--- src/rtl/vga_timing.sv ---
`default_nettype none
// +----------------------------------------------------------------------------+
// | vga_timing : 640x480@60 raster timing with delayed sync/video_on, a       |
// |              frame_start strobe and a frame-counted blink flag.           |
// | Revision   : 1.0  initial release                                          |
// +----------------------------------------------------------------------------+
module vga_timing #(
  parameter int H_VISIBLE    = 640,
  parameter int H_FRONT      = 16,
  parameter int H_SYNC       = 96,
  parameter int H_BACK       = 48,
  parameter int V_VISIBLE    = 480,
  parameter int V_FRONT      = 10,
  parameter int V_SYNC       = 2,
  parameter int V_BACK       = 33,
  parameter bit SYNC_POL     = 1'b0,
  parameter int PIPE_DELAY   = 2,
  parameter int BLINK_FRAMES = 32
) (
  input  logic       clk,
  input  logic       rst,
  output logic [9:0] counterX,
  output logic [9:0] counterY,
  output logic       hsync,
  output logic       vsync,
  output logic       video_on,
  output logic       frame_start,
  output logic       blink
);

  localparam int H_TOTAL = H_VISIBLE + H_FRONT + H_SYNC + H_BACK;
  localparam int V_TOTAL = V_VISIBLE + V_FRONT + V_SYNC + V_BACK;

  localparam logic [9:0] C_H_LAST   = 10'(H_TOTAL - 1);
  localparam logic [9:0] C_V_LAST   = 10'(V_TOTAL - 1);
  localparam logic [9:0] C_H_VIS    = 10'(H_VISIBLE);
  localparam logic [9:0] C_V_VIS    = 10'(V_VISIBLE);
  localparam logic [9:0] C_HS_START = 10'(H_VISIBLE + H_FRONT);
  localparam logic [9:0] C_HS_END   = 10'(H_VISIBLE + H_FRONT + H_SYNC);
  localparam logic [9:0] C_VS_START = 10'(V_VISIBLE + V_FRONT);
  localparam logic [9:0] C_VS_END   = 10'(V_VISIBLE + V_FRONT + V_SYNC);
  localparam logic [7:0] C_BLINK_LAST = 8'(BLINK_FRAMES - 1);
  // Pipe word layout {hsync, vsync, video_on} at pin level; idle = deasserted.
  localparam logic [2:0] C_PIPE_IDLE = {~SYNC_POL, ~SYNC_POL, 1'b0};

  logic [9:0] x_q, x_d;
  logic [9:0] y_q, y_d;
  logic [7:0] frame_q, frame_d;
  logic       blink_q, blink_d;
  logic       line_end, frame_end;
  logic       hs_raw, vs_raw, vo_raw;
  logic [2:0] raw_lvl;
  logic [2:0] pipe_out;

  always_comb begin
    x_d       = x_q + 10'd1;
    y_d       = y_q;
    frame_d   = frame_q;
    blink_d   = blink_q;
    line_end  = (x_q == C_H_LAST);
    frame_end = line_end && (y_q == C_V_LAST);
    if (line_end) begin
      x_d = '0;
      y_d = (y_q == C_V_LAST) ? 10'd0 : (y_q + 10'd1);
    end
    if (frame_end) begin
      if (frame_q == C_BLINK_LAST) begin
        frame_d = '0;
        blink_d = ~blink_q;
      end else begin
        frame_d = frame_q + 8'd1;
      end
    end
  end

  always_ff @(posedge clk) begin
    if (rst) begin
      x_q     <= '0;
      y_q     <= '0;
      frame_q <= '0;
      blink_q <= 1'b0;
    end else begin
      x_q     <= x_d;
      y_q     <= y_d;
      frame_q <= frame_d;
      blink_q <= blink_d;
    end
  end

  assign hs_raw  = (x_q >= C_HS_START) && (x_q < C_HS_END);
  assign vs_raw  = (y_q >= C_VS_START) && (y_q < C_VS_END);
  assign vo_raw  = (x_q < C_H_VIS) && (y_q < C_V_VIS);
  assign raw_lvl = {~(hs_raw ^ SYNC_POL), ~(vs_raw ^ SYNC_POL), vo_raw};

  // Delay matches the framebuffer's text_ram + glyph_rom read latency.
  if (PIPE_DELAY == 0) begin : g_direct
    assign pipe_out = raw_lvl;
  end else begin : g_pipe
    logic [2:0] pipe_q [PIPE_DELAY];
    always_ff @(posedge clk) begin
      if (rst) begin
        for (int i = 0; i < PIPE_DELAY; i++) pipe_q[i] <= C_PIPE_IDLE;
      end else begin
        pipe_q[0] <= raw_lvl;
        for (int i = 1; i < PIPE_DELAY; i++) pipe_q[i] <= pipe_q[i-1];
      end
    end
    assign pipe_out = pipe_q[PIPE_DELAY-1];
  end

  assign counterX    = x_q;
  assign counterY    = y_q;
  assign hsync       = pipe_out[2];
  assign vsync       = pipe_out[1];
  assign video_on    = pipe_out[0];
  assign frame_start = (x_q == 10'd0) && (y_q == 10'd0) && !rst;
  assign blink       = blink_q;

endmodule
`default_nettype wire

--- config.mk ---
export PLATFORM = ihp-sg13g2
export DESIGN_NAME = vga_timing
export DESIGN_NICKNAME = d
export VERILOG_FILES = /design/src/rtl/vga_timing.sv
export SDC_FILE = /design/constraint.sdc
export NUM_CORES = 1
export LEC_CHECK = 0
export BUFFER_PORTS_ARGS = -buffer_cell sg13g2_buf_2
export CORE_MARGIN = 25
export CORE_UTILIZATION = 51
export DETAILED_ROUTE_END_ITERATION = 10
export PLACE_DENSITY = 0.78
export SETUP_SLACK_MARGIN = 0.2
export SLEW_MARGIN = 20
export SYNTH_ARGS = -nofsm -noshare
export SYNTH_HDL_FRONTEND = slang
export SYNTH_SLANG_ARGS = --single-unit
--- constraint.sdc ---
create_clock -name clk -period 1.1 [get_ports clk]
set_input_delay 0.165 -clock clk [delete_from_list [all_inputs] [get_ports clk]]
set_output_delay 0.165 -clock clk [all_outputs]
set_load 0.1 [all_outputs]
==> results of run 1 <==
-- cell families after synthesis --
family          count (synthesis)  share of synthesized area
simple gates                  100                      0.294
xor+xnor                       10                     0.0437
other cells                     1                    0.00219
mux                            10                     0.0547
flops                          35                      0.517
compound gates                 17                     0.0465
buf+inv                        18                     0.0421
-- layout make-up --
class,instances,area [µm²],area share
Clock buffer,11,145,0.0273
Multi-Input combinational cell,137,1610,0.302
Sequential cell,35,1750,0.329
Timing Repair Buffer,97,1490,0.280
Clock inverter,5,27.2,0.00511
Inverter,9,49.0,0.00920
Tie cell,35,254,0.0477
-- final timing paths --
| path | endpoint | slack (ns) | depth (start not counted) |
|---|---|---|---|
| setup reg to reg | counterY[8] | -0.14 | 6 |
| hold reg to reg | g_pipe.pipe_q[0][3] | 0.27 | 1 |
| hold / removal | g_pipe.pipe_q[0][1] | 0.23 | 4 |
| setup / recovery | frame_start | -0.18 | 5 |
-- cells in the final DEF (no fill, tap or decap), types with 10 or more instances in the layout --
master,instances
tiehi,35
buf_1,34
buf_8,28
buf_2,23
nor2_1,22
dfrbpq_2,19
buf_4,17
dfrbpq_1,16
inv_1,14
nor2b_1,11
nor3_2,10
mux2_1,10
-- flip-flops by register name, indices dropped and copies added (netlist names) --
name and flops:
blink 1, counterX 10, counterY 10, frame_q 8, g_pipe.pipe_q 6
-- timing repair --
action,CTS,global route
pin swaps,26,16
setup buffers,17,9
gates resized for setup,68,48
setup endpoints to repair,47,48
hold buffers,0,0
-- layer usage --
layer | track usage | wire length (µm)
Metal5 | 0 | 22
Metal4 | 0.00288 | 816
Metal3 | 0.0810 | 3090
Metal2 | 0.169 | 4720
-- metrics by stage --
step                      instances  hold slack, ns  cell area, µm²  utilization
after CTS                       320           0.209            4910        0.811
after global placement          287           0.247            4160        0.686
after floorplan                 225           0.246            3620            -
final                           329           0.227            5320        0.878
after global routing            329           0.208            5320        0.878
after detailed placement        287           0.263            4160        0.686
-- worst min-delay path, stage by stage --
cell	delay, ns
buf_2	0.07
nor3_2	0.05
buf_1	0.07
nand4_1	0.04
-- where the power goes --
group | switching (W) | internal [W] | total (W)
clock network | 0.000321 | 0.000334 | 0.000654
registers | 0.00000395 | 0.00171 | 0.00172
logic | 0.000114 | 0.0000710 | 0.000185
total | 0.000439 | 0.00212 | 0.00256
==> metrics, run 1 <==
status finished, violations left; failing checks negative setup slack; Worst EP arrival 1.11 ns; Routed WL 8650 µm; Top Ports 27; Initial Util 0.548; Final ANT Viol Nets 0; crit path from counterX[7]; average vias per placed instance 5.81; vias in the first global route 1739; CTS Buffer Depth 2; leakage 108 nW; post-route clock period utilization 1.16; WL per Instance 26.3 µm; Post-synth top cells 35 x dfrbpq_1, 25 x nor2_1, 11 x nor2b_1; crit path cell chain buf_8 > nor4_2 > nand4_1 > nor2_2 > buf_16; drt first pass iters 4; Yosys cell types 27; Critical Path RT 0.94 ns; chip height 131 µm; Layout area overhead 60.4%; Post-DP HPWL 4640 µm; RSZ-0062 raised after global routing yes; number of CTS-inserted buffers 9; total gr overflow 0; Filler cells 169; share of cells above drive strength 1 0.362; Max VDD drop 3.73 mV; hold crit path type in2reg; Final Hold Viols 0; largest net degree at the start of global routing 9; crit path max fanout 6; Sink Count 35; Worst Path Class, Setup reg2out; Slew headroom 0.914; Slowest cell on crit path dfrbpq_2; Power Dens Cells 480 nW/µm²; max-fanout violation count 0; Buf+Inv Stages, Crit Path 2; GP Congestion 0.487; final net count 326; area leader, netlist dfrbpq_1; Vias 1910; # diodes 0; first-pass GRT wire length 11700 µm; Ys Warns 1; tap cell count 0; Pwr Total 0.00256 W; # rows 20; top post-synthesis cells by area dfrbpq_1 52%, mux2_1 5.5%, nor2_1 5.5%, nor2b_1 3.0%, nand4_1 3.0%; initial antenna violation count 0; clock skew 0.0110 ns; Setup crit start kind flop; Yosys top cell area share 0.517; Core Box Area 6060 µm²; slew at the pin closest to its max-slew limit 0.215 ns; Fin Setup TNS -2.30 ns; CP peak stage delay 0.20 ns; Mean Syn Cell Area 17.4 µm²; worst r2r src counterX[1]; Cell Area, Synth 3320 µm²; pre-CTS WS -0.0893 ns; synthesis-stage register bit count 35; residual DRC count 0; initial DRC count 114; ys flop type dfrbpq_1; CTS tree done; fmax 782 MHz; Final setup viols 23; clock slew at reported path FFs 0.04 ns; Root Driver buf_4; # Max-Cap Violations 0; PortBufs 26; sequential area share after synthesis 0.517; Gate Count Post-Synth 191; PnR worst setup slack -0.178 ns; minimum clock period 1.28 ns; H-tree depth 3; Hold Crit Start rst; Overall Global Routing Usage 0.0606; Die Wd 131 µm; crit path capture type output port; worst skew pair latency 0.23 ns; critical path's top delay family simple AND/OR/NAND/NOR gates; most numerous cell in the Yosys netlist dfrbpq_1; die area 17100 µm²; Final Max Slew Viols 0
(Power assumes the default switching activity.)
==> inputs of run 2 (changes only) <==
Settings changed: ABC_AREA from default to 1.
==> metrics, run 2 <==
Post-DP HPWL 4480 µm (-3.4%); crit path max fanout 4 (-2); synthesis-stage register bit count 35 (unchanged); Final ANT Viol Nets 0 (unchanged); number of CTS-inserted buffers 9 (unchanged); Critical Path RT 0.94 ns (about the same); Metal4 WL post-DR 161 µm (-80%); share of cells above drive strength 1 0.380 (+0.0184); Slowest cell on crit path nor4_2; status finished, violations left; failing checks negative setup slack; final net count 318 (-2.5%); CTS Buffer Depth 2 (unchanged); Top Ports 27 (unchanged); Worst EP arrival 1.17 ns (+0.06 ns); critical path's top delay family simple AND/OR/NAND/NOR gates; max-fanout violation count 0 (unchanged); Final setup viols 2 (-91%); vias in the first global route 1625 (-6.6%); GP Congestion 0.461 (-5.3%); largest net degree at the start of global routing 9 (unchanged); Root Driver buf_4; crit path capture type output port; Overall Global Routing Usage 0.0540 (-0.00656); H-tree depth 3 (unchanged); chip height 129 µm (-1.3%); Max VDD drop 4.15 mV (+11%); DRT Metal2 WL 3580 µm (-24%); leakage 116 nW (+7.0%); average vias per placed instance 5.04 (-13%); ys flop type dfrbpq_1; # Max-Cap Violations 0 (unchanged); first-pass GRT wire length 9650 µm (-17%); # diodes 0 (unchanged); initial DRC count 110 (-3.5%); PortBufs 26 (unchanged); RSZ-0062 raised after global routing yes; Yosys cell types 23 (-15%); crit path cell chain buf_2 > nor3_2 > nand4_1 > nor4_2 > buf_16; drt first pass iters 4 (unchanged); minimum clock period 1.33 ns (+0.0527 ns); initial antenna violation count 0 (unchanged); residual DRC count 0 (unchanged); PnR worst setup slack -0.231 ns (-0.0527 ns); CTS tree done; top post-synthesis cells by area dfrbpq_1 54%, nand2_1 8.2%, nor2_1 8.0%, nor3_1 7.4%, inv_1 4.5%; Final Hold Viols 0 (unchanged); Slew headroom 0.900 (-0.0143); slew at the pin closest to its max-slew limit 0.251 ns (+0.0358 ns); Yosys top cell area share 0.540 (+0.0233); pre-CTS WS -0.0456 ns (+0.0437 ns); hold crit path type in2reg; final instance area 4490 µm² (-16%); post-route clock period utilization 1.21 (+0.0479); Die Wd 129 µm (-1.3%); # rows 20 (unchanged); Initial Util 0.537 (-0.0108); total gr overflow 0 (unchanged); Vias 1617 (-15%); sequential area share after synthesis 0.540 (+0.0233); Setup crit start kind flop; Cell Area, Synth 3180 µm² (-4.3%); tap cell count 0 (unchanged); Core Box Area 5910 µm² (-2.4%); Worst Path Class, Setup reg2out; CP peak stage delay 0.23 ns (+0.03 ns); placed instance area 3950 µm² (-4.9%); clock slew at reported path FFs 0.04 ns (about the same); Metal3 routed WL 2340 µm (-24%); most numerous cell in the Yosys netlist nand2_1; Hold-fix buffers, CTS 0 (unchanged); Power Dens Cells 557 nW/µm² (+16%); clock skew 0.00790 ns (-0.00312 ns); Ys Warns 1 (unchanged); most frequent cells in the layout 35 x tiehi, 28 x buf_2, 27 x buf_1, 24 x nand2_1, 24 x nor2_1; Routed WL 6080 µm (-30%); area leader, netlist dfrbpq_1; WL per Instance 18.9 µm (-28%); fmax 751 MHz (-4.0%); Mean Syn Cell Area 14.9 µm² (-14%); Gate Count Post-Synth 213 (+12%); Post-synth top cells 36 x nand2_1, 35 x dfrbpq_1, 35 x nor2_1; Final Max Slew Viols 0 (unchanged); commonest non-fill, non-tap cell in the layout tiehi; Layout area overhead 41.3%; die area 16600 µm² (-2.7%); Buf+Inv Stages, Crit Path 2 (unchanged); Sink Count 35 (unchanged); worst skew pair latency 0.23 ns (about the same)
## run 2: cell count changes after synthesis, sizes merged, moves of 7 or more
cell   delta
nor3     +17
or3       -7
inv      +18
nor2     +11
nor4      -7
nor2b     -8
mux2     -10
nand2    +27
## run 2: per-stage QoR
stage	std cells	utilization	setup TNS, ns	hold WS, ns	total power [W]
3_3_place_gp	289	0.668	-0.0214	0.254	0.00186
2_1_floorplan	247	-	-2.74	0.224	0.00182
5_1_grt	321	0.758	-1.03	0.237	0.00258
6_report	321	0.758	-0.238	0.250	0.00250
4_1_cts	316	0.742	-0.197	0.237	0.00251
3_5_place_dp	289	0.668	-0.0456	0.256	0.00186
## run 2: layout make-up
type	instances	area [µm²]
Sequential cell	35	1750
Multi-Input combinational cell	147	1510
Fill cell	270	1430
Timing Repair Buffer	61	628
Tie cell	35	254
Inverter	27	171
Clock buffer	11	145
Clock inverter	5	27.2
## run 2: path summary, 6_finish.rpt
path / from / end / slack [ns] / cells after the start
worst min-delay path: rst / g_pipe.pipe_q[0][2] / 0.25 / 4
worst max register to register: counterY[1] / counterY[6] / -0.01 / 8
worst min register to register: g_pipe.pipe_q[0][0] / g_pipe.pipe_q[0][3] / 0.27 / 1
worst max-delay path: counterX[3] / frame_start / -0.23 / 5
## run 2: repair_timing
action                     4_1_cts  5_1_grt
hold endpoints to repair         0        0
pin swaps                        9        2
setup endpoints to repair       32       34
gates resized for setup         39        9
setup buffers                   11        5
## run 2: cell families (layout without fill, tap and decap cells)
kind of cell	after synthesis	count (layout)	share of synthesized area
and+or+nand+nor	124	124	0.325
DFF	35	35	0.540
buffers and inverters	30	104	0.0589
AOI/OAI and AO/OA	18	18	0.0514
xor gates and xnor gates	5	5	0.0229
other	1	35	0.00229
## run 2: power breakdown
| part | internal (W) | total [W] | switching, W |
|---|---|---|---|
| logic | 0.0000373 | 0.000131 | 0.0000937 |
| registers | 0.00171 | 0.00172 | 0.00000480 |
| clock network | 0.000334 | 0.000648 | 0.000315 |
## run 2: metal layers
metal	global-route usage	part of all wire	up-vias
Metal1	-	-	896
Metal2	0.147	0.59	694
Metal3	0.0771	0.38	27
Metal4	0	0.026	0
Metal5	0	0	-
## run 2: tightest hold or removal path: stages
cell,delay (ns)
buf_2,0.06
inv_1,0.05
nand2_2,0.05
or4_1,0.09
